--- config.mk ---
export PLATFORM = asap7
export DESIGN_NAME = mult16_shift_add
export DESIGN_NICKNAME = d
export VERILOG_FILES = /design/src/rtl/mult16_shift_add.sv
export SDC_FILE = /design/constraint.sdc
export NUM_CORES = 1
export LEC_CHECK = 0
export ABC_AREA = 1
export BUFFER_PORTS_ARGS = -buffer_cell BUFx2_ASAP7_75t_R
export CAP_MARGIN = 25
export CORE_MARGIN = 0.75
export CORE_UTILIZATION = 55
export CORNER = TC
export DETAILED_ROUTE_END_ITERATION = 16
export PLACE_DENSITY = 0.82
export SYNTH_ARGS = -nofsm -noshare
export SYNTH_HDL_FRONTEND = slang
export SYNTH_SLANG_ARGS = --single-unit
--- constraint.sdc ---
# times in ps, capacitances in fF
create_clock -name clk -period 250 [get_ports clk]
set_input_delay 37.5 -clock clk [delete_from_list [all_inputs] [get_ports clk]]
set_output_delay 37.5 -clock clk [all_outputs]
set_load 10 [all_outputs]
--- src/rtl/mult16_shift_add.sv ---
// Sequential unsigned WIDTHxWIDTH shift-add multiplier.
// Each CALC cycle drives the external adder (FA16b) and folds its Sum/Cout into the hi/lo shift pair.
module mult16_shift_add #(
  parameter int WIDTH = 16
) (
  input  logic               clk,
  input  logic               rst_n,
  input  logic               start,
  input  logic [WIDTH-1:0]   mcand,
  input  logic [WIDTH-1:0]   mplier,
  output logic               busy,
  output logic               done,
  output logic [2*WIDTH-1:0] product,
  output logic [WIDTH-1:0]   add_a,
  output logic [WIDTH-1:0]   add_b,
  output logic               add_cin,
  input  logic [WIDTH-1:0]   add_sum,
  input  logic               add_cout
);

  localparam int CW = (WIDTH > 1) ? $clog2(WIDTH) : 1;
  localparam logic [CW-1:0] LAST_STEP = CW'(WIDTH - 1);

  typedef enum logic [1:0] {
    S_IDLE = 2'd0,
    S_CALC = 2'd1,
    S_DONE = 2'd2
  } state_t;

  state_t             state_q, state_d;
  logic [WIDTH-1:0]   hi_q, hi_d;
  logic [WIDTH-1:0]   lo_q, lo_d;
  logic [WIDTH-1:0]   mc_q, mc_d;
  logic [CW-1:0]      count_q, count_d;
  logic [2*WIDTH-1:0] product_q, product_d;
  logic               busy_q, busy_d;
  logic               done_q, done_d;

  // Next-state, datapath step and adder-port drive
  always_comb begin
    state_d   = state_q;
    hi_d      = hi_q;
    lo_d      = lo_q;
    mc_d      = mc_q;
    count_d   = count_q;
    product_d = product_q;
    add_a     = '0;
    add_b     = '0;
    add_cin   = 1'b0;

    case (state_q)
      S_IDLE: begin
        if (start) begin
          mc_d    = mcand;
          lo_d    = mplier;
          hi_d    = '0;
          count_d = '0;
          state_d = S_CALC;
        end else begin
          state_d = S_IDLE;
        end
      end
      S_CALC: begin
        add_a = hi_q;
        if (lo_q[0]) begin
          add_b = mc_q;
        end else begin
          add_b = '0;
        end
        // add_cout becomes the new top bit of hi; it carries the overflow of hi+mc
        hi_d    = {add_cout, add_sum[WIDTH-1:1]};
        lo_d    = {add_sum[0], lo_q[WIDTH-1:1]};
        count_d = count_q + CW'(1);
        if (count_q == LAST_STEP) begin
          product_d = {add_cout, add_sum, lo_q[WIDTH-1:1]};
          state_d   = S_DONE;
        end else begin
          state_d = S_CALC;
        end
      end
      S_DONE: begin
        state_d = S_IDLE;
      end
      default: begin
        state_d = S_IDLE;
      end
    endcase

    busy_d = (state_d == S_CALC);
    done_d = (state_d == S_DONE);
  end

  // State and datapath registers
  always_ff @(posedge clk or negedge rst_n) begin
    if (!rst_n) begin
      state_q   <= S_IDLE;
      hi_q      <= '0;
      lo_q      <= '0;
      mc_q      <= '0;
      count_q   <= '0;
      product_q <= '0;
      busy_q    <= 1'b0;
      done_q    <= 1'b0;
    end else begin
      state_q   <= state_d;
      hi_q      <= hi_d;
      lo_q      <= lo_d;
      mc_q      <= mc_d;
      count_q   <= count_d;
      product_q <= product_d;
      busy_q    <= busy_d;
      done_q    <= done_d;
    end
  end

  assign busy    = busy_q;
  assign done    = done_q;
  assign product = product_q;

endmodule

### Word-level counts from Yosys, hierarchy flattened

Index checks and enable logic that the tools add are counted.

| word-level totals | value |
|---|---|
| register bits after elaboration | 88 |
| bits of input ports | 52 |
| output and inout bits | 67 |
| word-level logic and storage cells | 31 |

| operators by class | value |
|---|---|
| add/subtract/negate cells | 1 |
| equality and inequality tests | 5 |
| mux-type cells | 12 |
| reduce and logical (&&, ||, !) cells | 5 |

Operators by type and width:

| kind | number |
|---|---|
| 16-bit two-way mux | 5 |
| 16-bit one-hot mux with 2 select lines | 2 |
| 4-bit one-hot mux with 2 select lines | 1 |
| 2-bit AND reduction | 3 |
| 4-bit by 1-bit adder with 4-bit output (second input constant) | 1 |
| 2-bit by 1-bit == test with 1-bit output (second input constant) | 2 |
| 4-bit == test (second input constant) | 1 |
| 4-bit two-way mux | 1 |
| 2-bit one-hot mux with 2 select lines | 1 |
| 2-bit == test (second input constant) | 1 |
| 2-bit logical NOT | 1 |
| 2-bit two-way mux | 1 |
| 2-bit != test (second input constant) | 1 |
| 2-bit nonzero test | 1 |
| 1-bit two-way mux | 1 |

### Depth between registers and ports, before layout

Gate-level depths: netlist of run 1.

| logic depth | value |
|---|---|
| depth after elaboration | 4 |
| mapped depth | 7 |

### Worst setup path before layout of run 1

No wires, ideal clock.

| timing path | value |
|---|---|
| path kind | register to output |
| from | reg, netlist name done |
| to | out add_b[0] |
| arrival | 249.9 ps |
| setup slack | -37.4 ps |
| stages on the path, launching flop included | 5 |
| path buffers | 1 |
| path through | DFFASRHQNx1 -> INVx3 -> NOR2x2 -> BUFx3 -> AND3x1 |

RTL lines:

| element | RTL line | text |
|---|---|---|
| end, declared | 15 | `output logic [WIDTH-1:0] add_b,` |

### Final worst setup path of run 1

| timing path | value |
|---|---|
| from | reg state_q[0] |
| to | out add_a[12] |

| between the ends | value |
|---|---|
| cells in the longest elaborated chain, start to end | 2 |

RTL lines:

| element | RTL line | text |
|---|---|---|
| start, declared | 30 | `state_t state_q, state_d;` |
| start signal, assigned | 105 | `state_q <= state_d;` |
| 2-bit by 1-bit == test with 1-bit output | 51 | `case (state_q)` |
| 16-bit two-way mux | 51 |  |
| end, declared | 14 | `output logic [WIDTH-1:0] add_a,` |

Every way passes these cells.

==> results of run 1 <==
stage by stage:
step	TNS (ps)	util, %	power [mW]
6_report	-1777	84.0	2.97
5_1_grt	-2492	84.0	3.06
4_1_cts	-1356	82.1	2.86
3_5_place_dp	0	71.5	2.34
3_3_place_gp	0	71.5	2.32
2_1_floorplan	-349	-	2.13
worst max-delay path, cell delays in order, from the launching register on:
cell	delay, ps
DFFASRHQNx1	63
BUFx3	24
INVx4	8
NAND2x2	28
BUFx12f	29
NOR2x2	13
BUFx6f	25
what timing repair did:
item / in CTS / in global routing
setup buffers: 12 / 11
cloned: 2 / 3
hold endpoints to repair: 98 / 2
pin swaps: 2 / 2
endpoints found under the setup margin: 33 / 66
gates resized for setup: 129 / 22
hold buffers: 50 / 1
metal layers:
metal / routed length [µm] / GRT usage [%] / up-vias
M3: 735 / 23.0 / 382
M7: 0 / 0 / -
M4: 176 / 3.78 / 63
M5: 46 / 3.28 / 0
M2: 460 / 26.5 / 2636
M6: 0 / 0 / 0
M1: - / - / 1806
layout make-up:
| cell class | instances | area, µm² | area share, % |
|---|---|---|---|
| clock buffer | 12 | 1.50 | 1.58 |
| clock inverter | 4 | 0.321 | 0.338 |
| inverter | 71 | 3.19 | 3.36 |
| multi-input combinational | 230 | 27.8 | 29.2 |
| sequential | 86 | 32.6 | 34.3 |
| tap | 78 | 2.27 | 2.39 |
| tie | 87 | 3.81 | 4.00 |
| timing repair buffer | 218 | 23.6 | 24.8 |
Yosys cell counts, drive strengths merged:
cell,n,area (µm²)
DFFASRHQN,86,32.6
OAI21,83,9.68
INV,71,3.19
NAND2,40,3.73
NOR2,37,3.35
BUF,27,3.60
OAI22,18,2.62
AND3,16,1.40
AOI21,15,1.75
OR3,14,1.22
AND2,2,0.175
AO21,1,0.0875
AOI22,1,0.146
NAND3,1,0.292
OA21,1,0.102
TIEHI,1,0.0437
TIELO,1,0.0437
XNOR2,1,0.160
worst paths after layout:
check,start,end,slack [ps],depth (start not counted)
setup / recovery,state_q[0],add_a[12],-48,6
hold / removal,mplier[9],lo_q[9],6,4
setup reg to reg,state_q[0],lo_q[11],-15,10
hold reg to reg,mc_q[7],mc_q[7],55,1
max in group asynchronous,rst_n,count_q[1],149,4
min in group asynchronous,rst_n,product[16],14,3
power by group:
part           switching [mW]  internal (mW)
clock network           0.141          0.119
logic                    1.17          0.753
registers               0.142          0.648
total                    1.45           1.52
cells by family (layout without fill, tap and decap cells):
kind of cell / Yosys count / after routing / synth area share (%)
XOR/XNOR: 1 / 1 / 0.250
other: 2 / 87 / 0.136
AND/OR/NAND/NOR: 110 / 110 / 15.8
flip-flops: 86 / 86 / 50.8
AO/OA/AOI/OAI: 119 / 119 / 22.4
buffers and inverters: 98 / 305 / 10.6
sequential cells by signal, summed over array words and instances, names as in the netlist:
signal   flops
hi_q        16
lo_q        16
product     32
count_q      4
done         1
mc_q        16
state_q      1
==> flow_metrics.tcl, run 1 <==
set metrics [dict create \
    status "complete, but fails checks" \
    violations "setup timing" \
    port_buffers 117 \
    rows 39 \
    die_x_um 12.3 \
    grt_usage_pct 11.5 \
    clock_path_buffers 2 \
    vdd_drop_max_uv 20700 \
    gp_congestion 0.562 \
    dp_worst_setup_slack_ps 0.824 \
    fin_area_um2 95.0 \
    ant_nets 0 \
    cap_violations 0 \
    worst_slack_ps -48.0 \
    ys_ff_latch 86 \
    layout_common_cells "BUFx2 (134), DFFASRHQNx1 (86), TIEHIx1 (86)" \
    cts.htree.levels 3 \
    initial_utilization_pct 56.7 \
    drive_gt1_share_pct 40.1 \
    drv_slew 0 \
    totalWireLength_mm 1.42 \
    cts_buffers 9 \
    diodes 0 \
    timing.hold.ws_ps 6.07 \
    drt-pass1-iter-count 4 \
    place_inst 693 \
    grt_pass1_wl_mm 2.25 \
    synth_cell_types 27 \
    worstMarginPinSlew_ps 123 \
    fin_nets 755 \
    critPathKind "flop to output port" \
    detailed_place_hpwl_um 922 \
    wl_per_cell_um 1.80 \
    die_area_um2 151 \
    drc 0 \
    setup_viol 72 \
    cts_root_buffer "BUFx4" \
    mostFrequentLayoutCell "BUFx2" \
    vias 4887 \
    synth_area_um2 64.2 \
    drt_first_iter_violations 50 \
    period_share_pct 119 \
    hp-class "input port to flop" \
    ys_warn_count 1 \
    cts_num_sinks 86 \
    p_leak_nw 78.7 \
    clk_latency_ps 64 \
    slew_headroom_pct 61.4 \
    max_clock_freq_mhz 3360 \
    die_h_um 12.3 \
    tritoncts "built" \
    grt_pass1_vias 4678 \
    coreArea_um2 113 \
    grt_overflow 0 \
    ioPinCount 119 \
    min_period_ps 298 \
    rsz0062_at_grt "true" \
    cp.arrival_ps 261 \
    grt_max_degree 37 \
    powerDensity_mw_per_mm2 31300 \
    end_kind "output port" \
    area_growth_pct 48.0 \
    vias_per_cell 6.22 \
    synthCells 416 \
    path_max_fanout 8 \
    hold_viol 0 \
    ys_seq_area_share_pct 50.8 \
    final-instance-count-excl-fill 786 \
    fin_skew_ps 3.77 \
    required_ps 213 \
    postPlaceCellArea_um2 80.9 \
    start_kind "flop" \
    syn-mean-instance-area_um2 0.154 \
    fillCellCount 440 \
    cts.clk_slew.worst_paths_ps 27 \
]
Note: power is estimated with default switching activity, not from simulation.
==> run 2, diff against run 1 <==
- CORE_ASPECT_RATIO: default -> 0.8
- GPL_ROUTABILITY_DRIVEN: default -> 0
==> run 2 against run 1 <==
The flow still finishes with violations (setup timing). Wire length grew 3.7%. Maximum frequency is 1.8% lower. Total power is 1.2% higher. Flip-flop and latch count did not move. Count of clock-buffer cells in the layout unchanged. Global-route usage up 0.56 points. First-iteration DRC count is 56% higher. Sequential power up 0.8%. Sequential share of layout area shrank 0.40 points. Combinational power grew 2%. Cell count down 0.13%. Critical path type unchanged. Largest power group unchanged.
==> flow_metrics.tcl, run 2 (synthesized netlist as in run 1, its figures left out) <==
set metrics [dict create \
    ant_nets 0 \
    start_kind "flop" \
    p_leak_nw 81.6 \
    fillCellCount 420 \
    cts.htree.levels 3 \
    required_ps 213 \
    rsz0062_at_grt "true" \
    drv_slew 0 \
    min_period_ps 303 \
    drt_first_iter_violations 78 \
    crit_path_end "add_b[9]" \
    die_x_um 13.6 \
    tritoncts "built" \
    worstMarginPinSlew_ps 134 \
    detailed_place_hpwl_um 961 \
    critPathKind "flop to output port" \
    cts.clk_slew.worst_paths_ps 27 \
    status "complete, but fails checks" \
    grt_max_degree 37 \
    die_area_um2 152 \
    worst_slack_ps -53.4 \
    clock_path_buffers 2 \
    mostFrequentLayoutCell "BUFx2" \
    powerDensity_mw_per_mm2 31300 \
    reg2reg_depth 7 \
    drc 0 \
    slew_headroom_pct 58.0 \
    setup_viol 98 \
    multiInputGateArea_um2 28.1 \
    layout_common_cells "BUFx2 (135), DFFASRHQNx1 (86), TIEHIx1 (86)" \
    ff2ff_setup_slack_ps -24 \
    wl_per_cell_um 1.87 \
    initial_utilization_pct 56.4 \
    tns_ps -2568 \
    drt-pass1-iter-count 4 \
    power_mw 3.01 \
    diodes 0 \
    rows 35 \
    timing.rr.start "done" \
    cp-startpoint "done" \
    coreArea_um2 114 \
    fin_nets 762 \
    cts_num_sinks 86 \
    ioPinCount 119 \
    violations "setup timing" \
    largest_register_ffs 32 \
    cts_buffers 9 \
    fin_skew_ps 4.75 \
    end_kind "output port" \
    cap_violations 0 \
    cts_root_buffer "BUFx4" \
    grt_pass1_wl_mm 2.30 \
    grt_overflow 0 \
    vias 4957 \
    clk_latency_ps 65 \
    die_h_um 11.2 \
    vias_per_cell 6.31 \
    r2r-end "hi_q[12]" \
    regArea_um2 32.6 \
    port_buffers 117 \
    grt_pass1_vias 4788 \
    path_max_fanout 7 \
    totalWireLength_mm 1.47 \
    area_growth_pct 49.7 \
    period_share_pct 121 \
    grt_usage_pct 12.0 \
    vdd_drop_max_uv 7900 \
    hold_viol 0 \
    cp.arrival_ps 266 \
    hp-class "input port to flop" \
    drive_gt1_share_pct 41.4 \
    max_clock_freq_mhz 3300 \
]
run 2: power by group:
group / total [mW] / switching (mW) / internal [mW] / leakage [nW]
Clock: 0.247 / 0.140 / 0.107 / 2.10
Sequential: 0.795 / 0.148 / 0.648 / 14.8
Combinational: 1.96 / 1.18 / 0.781 / 64.7
Total: 3.01 / 1.47 / 1.54 / 81.6
run 2: cell type report:
type	instances	share of cell area [%]
clock buffers	12	1.43
clock inverters	4	0.364
inverters	71	3.32
multi-input cells	230	29.2
flip-flops and latches	86	33.9
well taps	70	2.12
tie cells	87	3.96
repair buffers	225	25.7
run 2: how the worst min path moves through the flow:
stage	startpoint	endpoint	slack, ps	cells after the start
detailed placement	rst_n	lo_q[11]	55	1
CTS	mplier[8]	lo_q[8]	5	4
floorplan	rst_n	count_q[0]	16	0
finish	mplier[8]	lo_q[8]	5	4
global placement	rst_n	product[10]	56	1
global route	mplier[12]	lo_q[12]	4	4
run 2: worst max-delay path: stages (launching register included):
cell and delay, ps:
DFFASRHQNx1 85, INVx3 19, NOR2x2 18, BUFx6f 28, AND3x4 28, BUFx12f 20
run 2: timing repair:
action	in CTS	in global routing
pin swaps	2	6
hold buffers	52	0
hold endpoints to repair	100	0
endpoints found under the setup margin	59	97
gates cloned	2	4
setup buffers	13	13
gates resized for setup	139	36
run 2: routing by layer:
layer	routed length, µm	global-route usage (%)
M2	479	26.3
M3	754	25.3
M4	193	4.58
M5	44	2.74
M6	0	0
M7	0	0
run 2: through the flow:
stage | hold WS (ps) | setup WS, ps | instance area, µm² | util, % | instances
after floorplan | 16.3 | -13.9 | 71.0 | - | 501
after detailed placement | 55.5 | -16.6 | 81.0 | 71.2 | 688
final | 5.24 | -53.4 | 96.1 | 84.5 | 785
after CTS | 5.26 | -52.4 | 93.5 | 82.2 | 771
after global placement | 55.6 | -13.7 | 81.0 | 71.2 | 688
after global routing | 4.47 | -60.7 | 96.1 | 84.5 | 785
==> run 3, diff against run 2 <==
- PLACE_DENSITY: 0.82 -> 0.86
==> run 3 against run 2 <==
The run still ends with setup timing unresolved. Utilization fell by 2.0 points. Wire length decreased by 4.9%. Die area is the same. Worst hold slack worse by 1.0 ps. Combinational power down 4%. Sequential power shrank 0.8%. Global-route usage decreased by 0.26 points. Maximum frequency increased by 1.8%. Highest routed layer unchanged.
==> flow_metrics.tcl, run 3 (synthesized netlist as in run 1, its figures left out) <==
set metrics [dict create \
    cts.htree.levels 3 \
    dp_worst_setup_slack_ps 6.60 \
    grt_pass1_vias 4802 \
    rows 35 \
    vias_per_cell 6.25 \
    r2r-end "product[0]" \
    cp.arrival_ps 261 \
    drive_gt1_share_pct 39.6 \
    grt_pass1_wl_mm 2.27 \
    drt_first_iter_violations 117 \
    fin_nets 752 \
    powerDensity_mw_per_mm2 31000 \
    fin_skew_ps 4.35 \
    critPathKind "flop to output port" \
    ant_nets 0 \
    worst_slack_ps -48.0 \
    hp-class "input port to asynchronous set/reset pin" \
    rsz0062_at_grt "true" \
    grt_usage_pct 11.8 \
    max_stage_delay_ps 65 \
    clock_path_buffers 2 \
    drt-pass1-iter-count 4 \
    grt_overflow 0 \
    port_buffers 117 \
    detailed_place_hpwl_um 935 \
    cts_num_sinks 86 \
    area_growth_pct 46.2 \
    initial_utilization_pct 56.4 \
    totalWireLength_mm 1.40 \
    min_period_ps 298 \
    fin_util_pct 82.5 \
    required_ps 213 \
    hold_viol 0 \
    ff2ff_setup_slack_ps -4 \
    vdd_drop_max_uv 7900 \
    period_share_pct 119 \
    mostFrequentLayoutCell "BUFx2" \
    status "complete, but fails checks" \
    slew_headroom_pct 77.9 \
    start_kind "flop" \
    cpMostUsedCell "BUFx12f" \
    cts.clk_slew.worst_paths_ps 25 \
    timing.rr.start "done" \
    setup_viol 42 \
    path_max_fanout 7 \
    die_h_um 11.2 \
    violations "setup timing" \
    tritoncts "built" \
    tns_ps -1418 \
    drv_slew 0 \
    end_kind "output port" \
    wl_per_cell_um 1.81 \
    slowest_stage "DFFASRHQNx1" \
    grt_max_degree 29 \
    die_x_um 13.6 \
    max_clock_freq_mhz 3360 \
    p_leak_nw 77.1 \
    vias 4847 \
    crit_chain "BUFx3, INVx3, NOR2x2, BUFx12f, AND3x4, BUFx12f" \
    cts_root_buffer "BUFx4" \
    cap_violations 0 \
    reg2reg_depth 7 \
    diodes 0 \
    clk_latency_ps 65 \
    drc 0 \
    layout_common_cells "BUFx2 (135), DFFASRHQNx1 (86), TIEHIx1 (86)" \
    largest_register_ffs 32 \
    die_area_um2 152 \
    cts_buffers 9 \
    ioPinCount 119 \
    worstMarginPinSlew_ps 70.7 \
    coreArea_um2 114 \
]
[run 3: cell count changes in the layout (fill, tap and decap cells not counted), sizes merged]
cell | previous run | this run
INV | 75 | 76
BUF | 237 | 226
[run 3: how the worst max path moves through the flow]
stage	start	to	slack, ps
after floorplan	state_q[0]	add_a[10]	-14
after global placement	done	add_a[13]	9
after detailed placement	done	add_a[7]	7
after CTS	state_q[0]	add_a[0]	-45
after global routing	done	add_b[15]	-57
final	done	add_b[15]	-48
[run 3: repair_timing]
item                                   in CTS  in global routing
hold buffers                               52                  0
gates cloned                                1                  1
resized for setup                         126                 13
pin swaps                                   1                  2
setup buffers                               9                  9
endpoints found under the hold margin      95                  0
setup endpoints to repair                  32                 69
[run 3: metal layers]
| metal | up-vias | global-route usage [%] | wire length (µm) |
|---|---|---|---|
| M5 | 0 | 3.05 | 50 |
| M4 | 73 | 4.82 | 164 |
| M2 | 2626 | 24.8 | 456 |
| M7 | - | 0 | 0 |
| M6 | 0 | 0 | 0 |
| M1 | 1800 | - | - |
| M3 | 348 | 24.9 | 727 |
[run 3: final cells by class]
class	instances	area [µm²]
clock buffers	11	1.20
clock inverters	5	0.394
fillers	451	19.9
inverters	71	3.19
multi-input cells	230	27.6
flip-flops and latches	86	32.6
well taps	70	2.04
tie cells	87	3.81
repair buffers	215	23.0
[run 3: where the power goes]
part           switching, mW  internal (mW)  total, mW
clock                  0.141         0.0942      0.235
sequential             0.141          0.648      0.789
combinational           1.16          0.726       1.89
[run 3: worst max-delay path: cells and delay by family (launching register included)]
kind,cells,cell delay [ps]
buffers and inverters,4,81
flip-flops,1,65
AND/OR/NAND/NOR,2,44
[run 3: stage by stage]
step	hold slack (ps)	instance area (µm²)	instances	total power, mW
finish	4.21	93.9	775	2.91
global route	1.33	93.9	775	2.99
CTS	3.44	92.3	768	2.83
detailed placement	54.2	81.2	690	2.36
global placement	53.6	81.2	690	2.34
floorplan	16.3	71.0	501	2.13
